$ cat config.mk
export PLATFORM = ihp-sg13g2
export DESIGN_NAME = sram_slot_arbiter
export DESIGN_NICKNAME = d
export VERILOG_FILES = /design/src/rtl/sram_slot_arbiter.sv
export SDC_FILE = /design/constraint.sdc
export NUM_CORES = 1
export LEC_CHECK = 0
export ABC_AREA = 0
export BUFFER_PORTS_ARGS = -buffer_cell sg13g2_buf_2
export CAP_MARGIN = 20
export CELL_PAD_IN_SITES_DETAIL_PLACEMENT = 2
export CELL_PAD_IN_SITES_GLOBAL_PLACEMENT = 2
export CORE_ASPECT_RATIO = 0.75
export CORE_UTILIZATION = 34
export DETAILED_ROUTE_END_ITERATION = 10
export GPL_ROUTABILITY_DRIVEN = 0
export GPL_TIMING_DRIVEN = 0
export PLACE_DENSITY_LB_ADDON = 0.1
export SLEW_MARGIN = 10
export SYNTH_ARGS = -nofsm -noshare
export SYNTH_HDL_FRONTEND = slang
export SYNTH_SLANG_ARGS = --single-unit
$ cat constraint.sdc
create_clock -name clk -period 2 [get_ports clk]
set_input_delay 0.2 -clock clk [delete_from_list [all_inputs] [get_ports clk]]
set_output_delay 0.2 -clock clk [all_outputs]
set_load 0.01 [all_outputs]
$ cat src/rtl/sram_slot_arbiter.sv
`default_nettype none
// ============================================================================
// Module      : sram_slot_arbiter
// Description : Time-slot scheduler for the shared 512K SRAM port. A free
//               running slot counter marks video slots; the loader (before
//               rom_initialised) or the Z80 (after) is granted only when the
//               whole run of slots it needs is free of video, so an access in
//               flight is never preempted.
// Ports       : clk, rst_n            clock, async active-low reset
//               vid_active            video fetch region active
//               whichturn             1 = video owns SRAM this cycle
//               cpu_mreq_n/rfsh_n     Z80 request; refresh is never served
//               cpu_wait_n            Z80 WAIT (low = stretch)
//               ldr_req/addr/data     loader write request
//               ldr_ack, ldr_done     byte written pulse / image done pulse
//               romwrite_wr/addr/data write strobe and registered address/data
//               rom_initialised       sticky, set once the image is complete
//               cpu_wait_count        stall-cycle counter
// Options     : SRAM_ARB_STATS_EN     enables the saturating stall counter;
//                                     otherwise cpu_wait_count is 0
// Revision    : 1.0  initial release
// ============================================================================
module sram_slot_arbiter #(
  parameter int                         SLOT_BITS  = 3,
  parameter logic [(2**SLOT_BITS)-1:0]  VIDEO_MASK = 8'b01010101,
  parameter int                         CPU_HOLD   = 2
) (
  input  logic        clk,
  input  logic        rst_n,
  input  logic        vid_active,
  output logic        whichturn,
  input  logic        cpu_mreq_n,
  input  logic        cpu_rfsh_n,
  output logic        cpu_wait_n,
  input  logic        ldr_req,
  input  logic [18:0] ldr_addr,
  input  logic [7:0]  ldr_data,
  output logic        ldr_ack,
  input  logic        ldr_done,
  output logic        romwrite_wr,
  output logic [18:0] romwrite_addr,
  output logic [7:0]  romwrite_data,
  output logic        rom_initialised,
  output logic [15:0] cpu_wait_count
);

  localparam int                   c_nslots    = 2**SLOT_BITS;
  localparam logic [SLOT_BITS-1:0] c_slot_one  = SLOT_BITS'(1);
  localparam logic [SLOT_BITS-1:0] c_hold_last = SLOT_BITS'(CPU_HOLD - 1);

  localparam logic [2:0] c_st_idle  = 3'd0;
  localparam logic [2:0] c_st_lwr1  = 3'd1;
  localparam logic [2:0] c_st_lwr2  = 3'd2;
  localparam logic [2:0] c_st_lack  = 3'd3;
  localparam logic [2:0] c_st_lwait = 3'd4;
  localparam logic [2:0] c_st_cpu   = 3'd5;
  localparam logic [2:0] c_st_cdone = 3'd6;

  logic [2:0]           r_state;
  logic [2:0]           w_state_next;
  logic [SLOT_BITS-1:0] r_slot;
  logic [SLOT_BITS-1:0] w_slot_next;
  logic [SLOT_BITS-1:0] r_hold_cnt;
  logic                 r_whichturn;
  logic                 r_rom_init;
  logic                 r_done_pend;
  logic [18:0]          r_addr;
  logic [7:0]           r_data;
  logic                 w_cpu_acc;
  logic                 w_ldr_grant;
  logic                 w_cpu_grant;
  logic                 w_in_cpu;
  logic                 w_wr;
  logic                 w_ack;
  logic                 w_stall;

  // True when the n slots starting at 'start' (with wrap) hold no video slot.
  function automatic logic free_run(input logic [SLOT_BITS-1:0] start,
                                    input int n, input logic active);
    logic                 ok;
    logic [SLOT_BITS-1:0] idx;
    ok = 1'b1;
    for (int k = 0; k < c_nslots; k++) begin
      idx = start + SLOT_BITS'(k);
      if ((k < n) && VIDEO_MASK[idx] && active) ok = 1'b0;
    end
    return ok;
  endfunction

  assign w_cpu_acc   = !cpu_mreq_n && cpu_rfsh_n;
  assign w_slot_next = r_slot + c_slot_one;
  assign w_ldr_grant = (r_state == c_st_idle) && !r_rom_init && ldr_req &&
                       free_run(r_slot, 2, vid_active);
  // Loader grant already requires !rom_initialised, so the two are exclusive.
  assign w_cpu_grant = (r_state == c_st_idle) && r_rom_init && w_cpu_acc &&
                       free_run(r_slot, CPU_HOLD, vid_active);

  // An access granted in this very cycle is not stretched, so a free port
  // never costs the Z80 a wait state.
  assign w_stall     = w_cpu_acc && !w_in_cpu && !w_cpu_grant;

  // State register
  always_ff @(posedge clk or negedge rst_n) begin
    if (!rst_n) r_state <= c_st_idle;
    else        r_state <= w_state_next;
  end

  // Next-state logic
  always_comb begin
    w_state_next = r_state;
    case (r_state)
      c_st_idle: begin
        if (w_ldr_grant)      w_state_next = c_st_lwr1;
        else if (w_cpu_grant) w_state_next = c_st_cpu;
      end
      c_st_lwr1:  w_state_next = c_st_lwr2;
      c_st_lwr2:  w_state_next = c_st_lack;
      c_st_lack:  w_state_next = c_st_lwait;
      // One write per request: wait for the request to drop before re-arming.
      c_st_lwait: if (!ldr_req) w_state_next = c_st_idle;
      c_st_cpu:   if (r_hold_cnt == c_hold_last) w_state_next = c_st_cdone;
      c_st_cdone: if (cpu_mreq_n) w_state_next = c_st_idle;
      default:    w_state_next = c_st_idle;
    endcase
  end

  // Output decode
  always_comb begin
    w_wr     = 1'b0;
    w_ack    = 1'b0;
    w_in_cpu = 1'b0;
    case (r_state)
      c_st_lwr1, c_st_lwr2: w_wr     = 1'b1;
      c_st_lack:            w_ack    = 1'b1;
      c_st_cpu, c_st_cdone: w_in_cpu = 1'b1;
      default: ;
    endcase
  end

  // Slot counter, video turn, hold counter and loader data latch
  always_ff @(posedge clk or negedge rst_n) begin
    if (!rst_n) begin
      r_slot      <= '0;
      r_whichturn <= 1'b0;
      r_hold_cnt  <= '0;
      r_addr      <= '0;
      r_data      <= '0;
    end else begin
      r_slot      <= w_slot_next;
      r_whichturn <= VIDEO_MASK[w_slot_next] & vid_active;
      if (w_cpu_grant)               r_hold_cnt <= '0;
      else if (r_state == c_st_cpu)  r_hold_cnt <= r_hold_cnt + c_slot_one;
      if (w_ldr_grant) begin
        r_addr <= ldr_addr;
        r_data <= ldr_data;
      end
    end
  end

  // Image-complete flag. A done pulse arriving during a write is held back
  // until the ack has gone out, so the final byte is acknowledged first.
  always_ff @(posedge clk or negedge rst_n) begin
    if (!rst_n) begin
      r_rom_init  <= 1'b0;
      r_done_pend <= 1'b0;
    end else begin
      case (r_state)
        c_st_lwr1, c_st_lwr2: if (ldr_done) r_done_pend <= 1'b1;
        c_st_lack: begin
          if (r_done_pend || ldr_done) r_rom_init <= 1'b1;
          r_done_pend <= 1'b0;
        end
        default: if (ldr_done) r_rom_init <= 1'b1;
      endcase
    end
  end

`ifdef SRAM_ARB_STATS_EN
  logic [15:0] r_wait_count;

  always_ff @(posedge clk or negedge rst_n) begin
    if (!rst_n)                                 r_wait_count <= 16'h0000;
    else if (w_stall && r_wait_count != 16'hFFFF) r_wait_count <= r_wait_count + 16'h0001;
  end

  assign cpu_wait_count = r_wait_count;
`else
  assign cpu_wait_count = 16'h0000;
`endif

  assign whichturn       = r_whichturn;
  assign cpu_wait_n      = !w_stall;
  assign ldr_ack         = w_ack;
  assign romwrite_wr     = w_wr;
  assign romwrite_addr   = r_addr;
  assign romwrite_data   = r_data;
  assign rom_initialised = r_rom_init;

endmodule
`default_nettype wire

==> results of run 1 <==
where the power goes:
group          internal, mW  switching [mW]
Sequential             1.10          0.0375
Combinational         0.204           0.211
Clock                 0.169           0.172
Total                  1.47           0.420
cells by family (layout without fill, tap and decap cells):
| group | after synthesis | after routing | share of synthesized area |
|---|---|---|---|
| muxes | 28 | 28 | 0.163 |
| xor gates and xnor gates | 3 | 3 | 0.0139 |
| and+or+nand+nor | 31 | 31 | 0.0889 |
| other | 1 | 16 | 0.00232 |
| DFF | 37 | 37 | 0.580 |
| AOI/OAI and AO/OA | 16 | 16 | 0.0494 |
| buffers and inverters | 27 | 116 | 0.102 |
flip-flops by register name, summed over array words and instances, names as in the netlist:
| name | count |
|---|---|
| r_hold_cnt | 3 |
| r_slot | 1 |
| r_state | 3 |
| whichturn | 1 |
| r_done_pend | 1 |
| romwrite_data | 8 |
| romwrite_addr | 19 |
| rom_initialised | 1 |
layout make-up:
class                      count  area (um2)
multi-input combinational     78         983
clock buffer                   9         131
fill                         557        4710
clock inverter                 3        16.3
sequential                    37        1810
inverter                       5        27.2
tie                           16         116
buffer                        22         292
timing repair buffer          77         677
worst max-delay path by stage:
stage	end
final	romwrite_data[1]$_DFFE_PN0P_
after global routing	romwrite_addr[11]$_DFFE_PN0P_
after CTS	romwrite_addr[10]$_DFFE_PN0P_
after detailed placement	romwrite_addr[10]$_DFFE_PN0P_
after global placement	cpu_wait_n
after floorplan	romwrite_addr[0]$_DFFE_PN0P_
per-layer routing:
metal	routed length [um]	global-route usage	share of wire	up-vias
Metal5	0	0	0	-
Metal4	51	0	0.0068	0
Metal3	3460	0.0990	0.46	8
Metal2	4020	0.157	0.53	578
Metal1	-	-	-	690
worst max-delay path, stage by stage, from the launching register on:
cell and delay, ns:
dfrbpq_1 0.22, or3_1 0.14, or2_1 0.12, buf_8 0.08, buf_1 0.28, buf_16 0.16
buf_1 0.20, mux2_1 0.21
metrics by stage:
step / power [mW] / std cells / worst slack [ns] / hold slack (ns) / instance area (um2)
CTS: 1.91 / 247 / 0.446 / 0.148 / 4060
floorplan: 1.41 / 158 / 1.11 / 0.222 / 3230
detailed placement: 1.56 / 235 / 0.423 / 0.234 / 3910
finish: 1.90 / 247 / 0.476 / 0.157 / 4060
global route: 1.99 / 247 / 0.347 / 0.140 / 4060
global placement: 1.52 / 223 / 0.894 / 0.231 / 3820
placed cells by master, fill, tap and decap left out, types with 3 or more instances in the layout:
cell type / instances
inv_1: 8
nand2_1: 3
buf_1: 28
nand2b_1: 3
or2_1: 3
nor2_1: 5
nand3_1: 4
buf_4: 10
and2_1: 3
dfrbpq_1: 37
a21oi_1: 6
buf_2: 65
mux2_1: 28
tielo: 16
buf_8: 3
o21ai_1: 8
nor2b_1: 5
==> run summary, run 1 <==
Final Cycle Share -> 0.762
TritonCTS Buffers -> 9
FF-to-FF path depth -> 7
DIE WIDTH -> 146 um
CP Launch Point -> r_state[1]$_DFFE_PN0P_
clk sinks -> 37
Synth Warn # -> 1
Routed Antenna Nets -> 0
Antenna Cells -> 0
Cells after Synth -> 143
antenna violations before repair -> 0
# nets final -> 280
largest net degree at the start of global routing -> 9
Max-slew headroom -> 0.866
Hold Crit Start -> vid_active
root buffer cell -> buf_4
Worst EP arrival -> 1.63 ns
fmax -> 656 MHz
row count -> 21
Post-Route WL -> 7.53 mm
max-fanout violation count -> 0
Detail Placement HPWL -> 6.26 mm
RSZ-0062 raised after global routing -> false
CTS resizes -> 0
Skew-Pair Late Insertion Delay -> 0.22 ns
status -> complete, no violations
number of synthesized register bits -> 37
Initial Utilization -> 0.356
setup violators final -> 0
vias in the first global route -> 1554
sequential area share after synthesis -> 0.580
Slew @ Worst Pin -> 0.335 ns
post-synthesis average cell area -> 21.8 um2
most instantiated cells after synthesis -> 37 x dfrbpq_1, 28 x mux2_1, 16 x buf_1
hold path cells -> 2
post-CTS setup buffer count -> 0
Synth area leaders -> dfrbpq_1 58%, mux2_1 16%, buf_1 3.7%, buf_16 2.9%, o21ai_1 2.3%
Final Hold Viols -> 0
first drt pass iteration count -> 4
Hold EP -> whichturn$_DFF_PN0_
vias -> 1276
worst hold path type -> in -> reg
worst reg2reg path startpoint -> r_state[1]$_DFFE_PN0P_
CP endpoint kind -> flip-flop
share of cells above drive strength 1 -> 0.324
min Tclk post-route -> 1.52 ns
Core Box Area -> 8760 um2
clk slew on worst S/H paths -> 0.04 ns
GRT overflow -> 0
DRC Markers -> 0
vias per cell -> 5.17
Peak VDD IR -> 0.00458 V
setup TNS -> 0 ns
tap cells -> 0
chip height -> 118 um
Die ar. -> 17200 um2
TritonCTS clock tree -> built
cts hold-fix bufs -> 0
maxcap violations -> 0
R2R Path End -> romwrite_data[1]$_DFFE_PN0P_
Post-Syn Area -> 3120 um2
first-pass GRT wire length -> 11.4 mm
crit start category -> flip-flop
Worst Clk Skew -> 0.00326 ns
IO buf count -> 65
Total GRT Usage -> 0.0621
Layout Utilization -> 0.463
count leader, synth -> dfrbpq_1
area share of the largest cell type after synthesis -> 0.580
ys flop type -> dfrbpq_1
CTS Buffer Depth -> 2
R2R setup slack -> 0.48 ns
Ports -> 82
Synth area leader -> dfrbpq_1
crit-path max FO -> 8
drt initial violations -> 58
Critical Path RT -> 2.11 ns
Slew Viols, Final -> 0
Power Dens Cells -> 467 nW/um2
wire per inst -> 30.5 um
Setup CP Type -> reg -> reg
area grow syn2layout -> 29.9%
Static Leak -> 314 nW
Netlist cell types -> 24
CTS HTree Levels -> 3
No activity file was read; power rests on OpenSTA's default activity.
==> run 2, diff against run 1 <==
--- a/config.mk
+++ b/config.mk
@@ -5,13 +5,13 @@
 export SDC_FILE = /design/constraint.sdc
 export NUM_CORES = 1
 export LEC_CHECK = 0
-export ABC_AREA = 0
+export ABC_AREA = 1
 export BUFFER_PORTS_ARGS = -buffer_cell sg13g2_buf_2
 export CAP_MARGIN = 20
 export CELL_PAD_IN_SITES_DETAIL_PLACEMENT = 2
 export CELL_PAD_IN_SITES_GLOBAL_PLACEMENT = 2
 export CORE_ASPECT_RATIO = 0.75
-export CORE_UTILIZATION = 34
+export CORE_UTILIZATION = 31
 export DETAILED_ROUTE_END_ITERATION = 10
 export GPL_ROUTABILITY_DRIVEN = 0
 export GPL_TIMING_DRIVEN = 0
==> constraint.sdc (replaced) <==
create_clock -name clk -period 1.58 [get_ports clk]
set_input_delay 0.158 -clock clk [delete_from_list [all_inputs] [get_ports clk]]
set_output_delay 0.158 -clock clk [all_outputs]
set_load 0.01 [all_outputs]
==> run 2 against run 1 <==
Against the previous run:
- global-route usage is 0.76 points lower
- utilization is 3.7 points lower
- largest cell class unchanged
- critical endpoint is now romwrite_addr[9]$_DFFE_PN0P_
- clock power is 23% higher
- synthesized cell count is 9.8% higher
- critical path depth is 2 higher
- worst setup slack worse by 0.37 ns
- die area is 7.9% higher
- synthesized area is 1.0% higher
- highest routed layer unchanged
- sequential cell count stayed put
- largest power group unchanged
- non-clock buffer count stayed put
- clock skew hardly changed
==> run summary, run 2 <==
Core Box Area -> 9660 um2
max incr delay on CP -> 0.21 ns
status -> complete, no violations
worst reg2reg path startpoint -> r_state[1]$_DFFE_PN0P_
Detail Placement HPWL -> 5.95 mm
final instance area -> 4110 um2
CP max-delay cell -> dfrbpq_1
crit-path cells -> buf_16 > buf_1 > nor3_2 > nand2b_2 > buf_8 > buf_2 > buf_16 > buf_2 > mux2_1
Antenna Cells -> 0
Static Leak -> 364 nW
worst setup margin -> 0.108 ns
Initial Utilization -> 0.327
first-pass GRT wire length -> 11.0 mm
FF-to-FF path depth -> 9
vias in the first global route -> 1605
share of cells above drive strength 1 -> 0.323
Ports -> 82
DP Area -> 3930 um2
root buffer cell -> buf_4
setup violators final -> 0
max reg flops -> 19
Synth Warn # -> 1
area grow syn2layout -> 30.2%
Hold Slack -> 0.0992 ns
number of synthesized register bits -> 37
commonest non-fill, non-tap cell in the layout -> buf_2
Finished Layout Cells -> 263
chip height -> 122 um
CTS HTree Levels -> 3
Post-Syn Area -> 3160 um2
Netlist cell types -> 22
Max-slew headroom -> 0.905
most instantiated cells after synthesis -> 37 x dfrbpq_1, 27 x mux2_1, 16 x buf_1, 16 x nand2_1, 15 x inv_1
Slew Viols, Final -> 0
min Tclk post-route -> 1.47 ns
Skew-Pair Late Insertion Delay -> 0.22 ns
Power Dens Cells -> 571 nW/um2
Post-Route WL -> 7.16 mm
vias per cell -> 5.02
crit-path max FO -> 8
RSZ-0062 raised after global routing -> false
clk sinks -> 37
sequential area share after synthesis -> 0.574
placed cells -> 247
Final Cycle Share -> 0.932
maxcap violations -> 0
Worst EP arrival -> 1.57 ns
Slew @ Worst Pin -> 0.239 ns
TritonCTS clock tree -> built
FILL cells -> 648
DIE WIDTH -> 151 um
Peak VDD IR -> 0.00474 V
fmax -> 679 MHz
antenna violations before repair -> 0
Layout Utilization -> 0.425
worst hold path type -> in -> reg
dpl ws -> -0.101 ns
IO buf count -> 65
TritonCTS Buffers -> 9
setup TNS -> 0 ns
wire per inst -> 27.2 um
Final Hold Viols -> 0
CP endpoint kind -> flip-flop
Worst Clk Skew -> 0.00372 ns
GRT overflow -> 0
Synth area leader -> dfrbpq_1
CTS Buffer Depth -> 2
Setup CP Type -> reg -> reg
row count -> 22
max-fanout violation count -> 0
R2R Path End -> romwrite_addr[9]$_DFFE_PN0P_
Critical Path RT -> 1.68 ns
Die ar. -> 18500 um2
# nets final -> 296
tap cells -> 0
count leader, synth -> dfrbpq_1
ys flop type -> dfrbpq_1
Hold Crit Start -> vid_active
area share of the largest cell type after synthesis -> 0.574
first drt pass iteration count -> 4
Total GRT Usage -> 0.0544
drt initial violations -> 35
R2R setup slack -> 0.11 ns
Cells after Synth -> 157
post-synthesis average cell area -> 20.1 um2
hold path cells -> 3
crit start category -> flip-flop
Tot Pwr -> 2.34 mW
Synth area leaders -> dfrbpq_1 57%, mux2_1 16%, buf_16 4.3%, buf_1 3.7%, nand2_1 3.7%
vias -> 1319
largest net degree at the start of global routing -> 9
Routed Antenna Nets -> 0
Hold EP -> whichturn$_DFF_PN0_
clk slew on worst S/H paths -> 0.04 ns
DRC Markers -> 0
most frequent cells in the layout -> 68 x buf_2, 37 x dfrbpq_1, 27 x mux2_1, 27 x buf_1, 18 x inv_1
-- run 2: worst max-delay path by stage --
stage	end	start	depth (start not counted)
2_1_floorplan	romwrite_addr[0]$_DFFE_PN0P_	r_state[1]$_DFFE_PN0P_	6
3_3_place_gp	r_state[1]$_DFFE_PN0P_	r_state[1]$_DFFE_PN0P_	6
3_5_place_dp	romwrite_addr[13]$_DFFE_PN0P_	r_state[1]$_DFFE_PN0P_	9
4_1_cts	romwrite_addr[9]$_DFFE_PN0P_	r_state[1]$_DFFE_PN0P_	9
5_1_grt	romwrite_addr[9]$_DFFE_PN0P_	r_state[1]$_DFFE_PN0P_	9
6_report	romwrite_addr[9]$_DFFE_PN0P_	r_state[1]$_DFFE_PN0P_	9
-- run 2: area by class of cell --
| type | instances | area (um2) | area share |
|---|---|---|---|
| Clock inverter | 3 | 16.3 | 0.00398 |
| Sequential cell | 37 | 1810 | 0.441 |
| Tie cell | 16 | 116 | 0.0283 |
| Timing Repair Buffer | 79 | 697 | 0.170 |
| Inverter | 15 | 81.6 | 0.0199 |
| Multi-Input combinational cell | 84 | 978 | 0.238 |
| Buffer | 20 | 276 | 0.0671 |
| Clock buffer | 9 | 131 | 0.0318 |
-- run 2: timing repair --
action,4_1_cts,5_1_grt
hold buffers,0,0
setup endpoints to repair,16,16
resized for setup,1,2
cloned,0,0
setup buffers,0,4
pin swaps,1,1
-- run 2: cell families after synthesis --
group                  synth area share
AO/OA/AOI/OAI                    0.0173
buffers and inverters             0.113
flip-flops                        0.574
multiplexers                      0.155
other                           0.00230
AND/OR/NAND/NOR                   0.137
-- run 2: report_power, final --
part           internal (mW)  switching (mW)  total, mW
registers               1.38          0.0679       1.45
logic                  0.209           0.262      0.471
clock network          0.214           0.207      0.421
total                   1.81           0.536       2.34
-- run 2: per-layer routing --
layer | GRT usage | up-vias | wire length (um)
Metal5 | 0 | - | 0
Metal3 | 0.0963 | 8 | 3600
Metal4 | 0 | 0 | 16
Metal2 | 0.126 | 592 | 3540
Metal1 | - | 719 | -
-- run 2: critical path, delay by kind of cell, from the launching register on --
kind | cells | cell delay (ns)
simple gates | 2 | 0.26
flops | 1 | 0.21
buf+inv | 6 | 0.73
mux | 1 | 0.16
==> run 3, diff against run 2 <==
--- a/config.mk
+++ b/config.mk
@@ -10,12 +10,12 @@
 export CAP_MARGIN = 20
 export CELL_PAD_IN_SITES_DETAIL_PLACEMENT = 2
 export CELL_PAD_IN_SITES_GLOBAL_PLACEMENT = 2
-export CORE_ASPECT_RATIO = 0.75
 export CORE_UTILIZATION = 31
 export DETAILED_ROUTE_END_ITERATION = 10
 export GPL_ROUTABILITY_DRIVEN = 0
 export GPL_TIMING_DRIVEN = 0
 export PLACE_DENSITY_LB_ADDON = 0.1
+export RECOVER_POWER = 25
 export SLEW_MARGIN = 10
 export SYNTH_ARGS = -nofsm -noshare
 export SYNTH_HDL_FRONTEND = slang
==> run 3 against run 2 <==
Against the previous run:
- sequential power about the same
- critical path depth down 1
- register-to-register slack better by 0.12 ns
- critical endpoint is now romwrite_data[3]$_DFFE_PN0P_
- die area down 0.40%
- first-iteration DRC count down 26%
- routed wire length down 2.7%
- non-clock buffer count down 4
- clock skew up 0.0023 ns
- final cell count down 1.5%
- global-route usage down 0.12 points
- combinational power down 8.1%
==> run summary, run 3 (synthesis gave the netlist of run 2 again) <==
status -> complete, no violations
crit-path cells -> buf_16 > nor3_2 > nand2b_2 > buf_8 > buf_2 > buf_16 > buf_1 > mux2_1
most frequent CP cell -> buf_16
root buffer cell -> buf_4
CTS Buffer Depth -> 2
Psw -> 518 uW
max incr delay on CP -> 0.20 ns
share of cells above drive strength 1 -> 0.309
CP max-delay cell -> dfrbpq_1
largest net degree at the start of global routing -> 9
clk sinks -> 37
Combinational Power Share -> 0.188
antenna violations before repair -> 0
Initial Utilization -> 0.320
vias in the first global route -> 1516
TritonCTS clock tree -> built
Setup CP Type -> reg -> reg
Final Cycle Share -> 0.859
TritonCTS Buffers -> 9
Clk pwr share -> 0.186
Worst Clk Skew -> 0.00601 ns
Pint -> 1.79 mW
first-pass GRT wire length -> 10.6 mm
Peak VDD IR -> 0.00320 V
IO buf count -> 65
setup TNS -> 0 ns
clk slew on worst S/H paths -> 0.04 ns
setup violators final -> 0
Routed Antenna Nets -> 0
area grow syn2layout -> 29.0%
fmax -> 737 MHz
Critical Path RT -> 1.68 ns
crit start category -> flip-flop
CTS HTree Levels -> 3
Detail Placement HPWL -> 5.80 mm
max-fanout violation count -> 0
Die ar. -> 18500 um2
CP endpoint kind -> flip-flop
row count -> 26
Ports -> 82
Register Area -> 1810 um2
most frequent cells in the layout -> 63 x buf_2, 37 x dfrbpq_1, 28 x buf_1
Antenna Cells -> 0
final instance area -> 4070 um2
Post-Route WL -> 6.96 mm
min Tclk post-route -> 1.36 ns
chip height -> 136 um
R2R setup slack -> 0.22 ns
Core Box Area -> 9860 um2
Slew @ Worst Pin -> 0.232 ns
GRT overflow -> 0
tap cells -> 0
Flop pwr share -> 0.627
DP Area -> 3930 um2
worst hold path type -> in -> reg
crit-path max FO -> 8
Slew Viols, Final -> 0
RSZ-0062 raised after global routing -> false
max reg flops -> 19
# nets final -> 292
Max-slew headroom -> 0.907
Total GRT Usage -> 0.0532
commonest non-fill, non-tap cell in the layout -> buf_2
FILL cells -> 661
Worst EP arrival -> 1.46 ns
DRC Markers -> 0
wire per inst -> 26.9 um
cts hold-fix bufs -> 0
DIE WIDTH -> 136 um
Static Leak -> 378 nW
maxcap violations -> 0
vias -> 1286
first drt pass iteration count -> 3
Power Dens Cells -> 568 nW/um2
Tot Pwr -> 2.31 mW
Skew-Pair Late Insertion Delay -> 0.22 ns
vias per cell -> 4.97
Sw Share -> 0.224
drt initial violations -> 26
area of the multi-input gates -> 978 um2
Final Hold Viols -> 0
run 3: repair_timing:
| item | CTS | global route |
|---|---|---|
| setup buffers | 0 | 0 |
| gates resized for setup | 0 | 1 |
| setup endpoints to repair | 0 | 12 |
run 3: path summary, 6_finish.rpt:
check / endpoint / cells past startpoint / from
min in group asynchronous: r_hold_cnt[1]$_DFFE_PN0P_ / 2 / rst_n
hold reg to reg: r_slot[0]$_DFF_PN0_ / 1 / r_slot[0]$_DFF_PN0_
setup reg to reg: romwrite_data[3]$_DFFE_PN0P_ / 8 / r_state[1]$_DFFE_PN0P_
max in group asynchronous: romwrite_addr[8]$_DFFE_PN0P_ / 3 / rst_n
setup / recovery: romwrite_data[3]$_DFFE_PN0P_ / 8 / r_state[1]$_DFFE_PN0P_
hold / removal: whichturn$_DFF_PN0_ / 3 / vid_active
run 3: per-stage QoR:
step	hold WS, ns	instances	worst slack, ns	util
global route	0.0712	259	0.0968	0.413
CTS	0.0813	259	0.0528	0.413
finish	0.0937	259	0.223	0.413
floorplan	0.224	172	0.676	-
global placement	0.237	237	0.520	0.391
detailed placement	0.239	247	0.0586	0.398
run 3: power groups by stage:
stage | logic, mW | registers, mW | clock network [mW]
after CTS | 0.440 | 1.45 | 0.447
after floorplan | 0.304 | 1.44 | 0
after global placement | 0.424 | 1.46 | 0
after global routing | 0.492 | 1.46 | 0.482
final | 0.433 | 1.45 | 0.429
after detailed placement | 0.437 | 1.47 | 0
run 3: cell type report:
type | instances | area share
Timing Repair Buffer | 75 | 0.162
Clock buffer | 9 | 0.0321
Multi-Input combinational cell | 84 | 0.240
Inverter | 15 | 0.0201
Sequential cell | 37 | 0.445
Buffer | 20 | 0.0678
Clock inverter | 3 | 0.00401
Tie cell | 16 | 0.0285
run 3: routing by layer:
metal	up-vias	track usage	routed length (um)
Metal5	-	0	0
Metal4	0	0	0
Metal3	0	0.0869	3140
Metal2	572	0.131	3830
Metal1	714	-	-
run 3: critical path, delay by kind of cell, from the launching register on:
kind	cells	cell delay [ns]
buffers and inverters	5	0.62
and+or+nand+nor	2	0.25
DFF	1	0.20
muxes	1	0.18
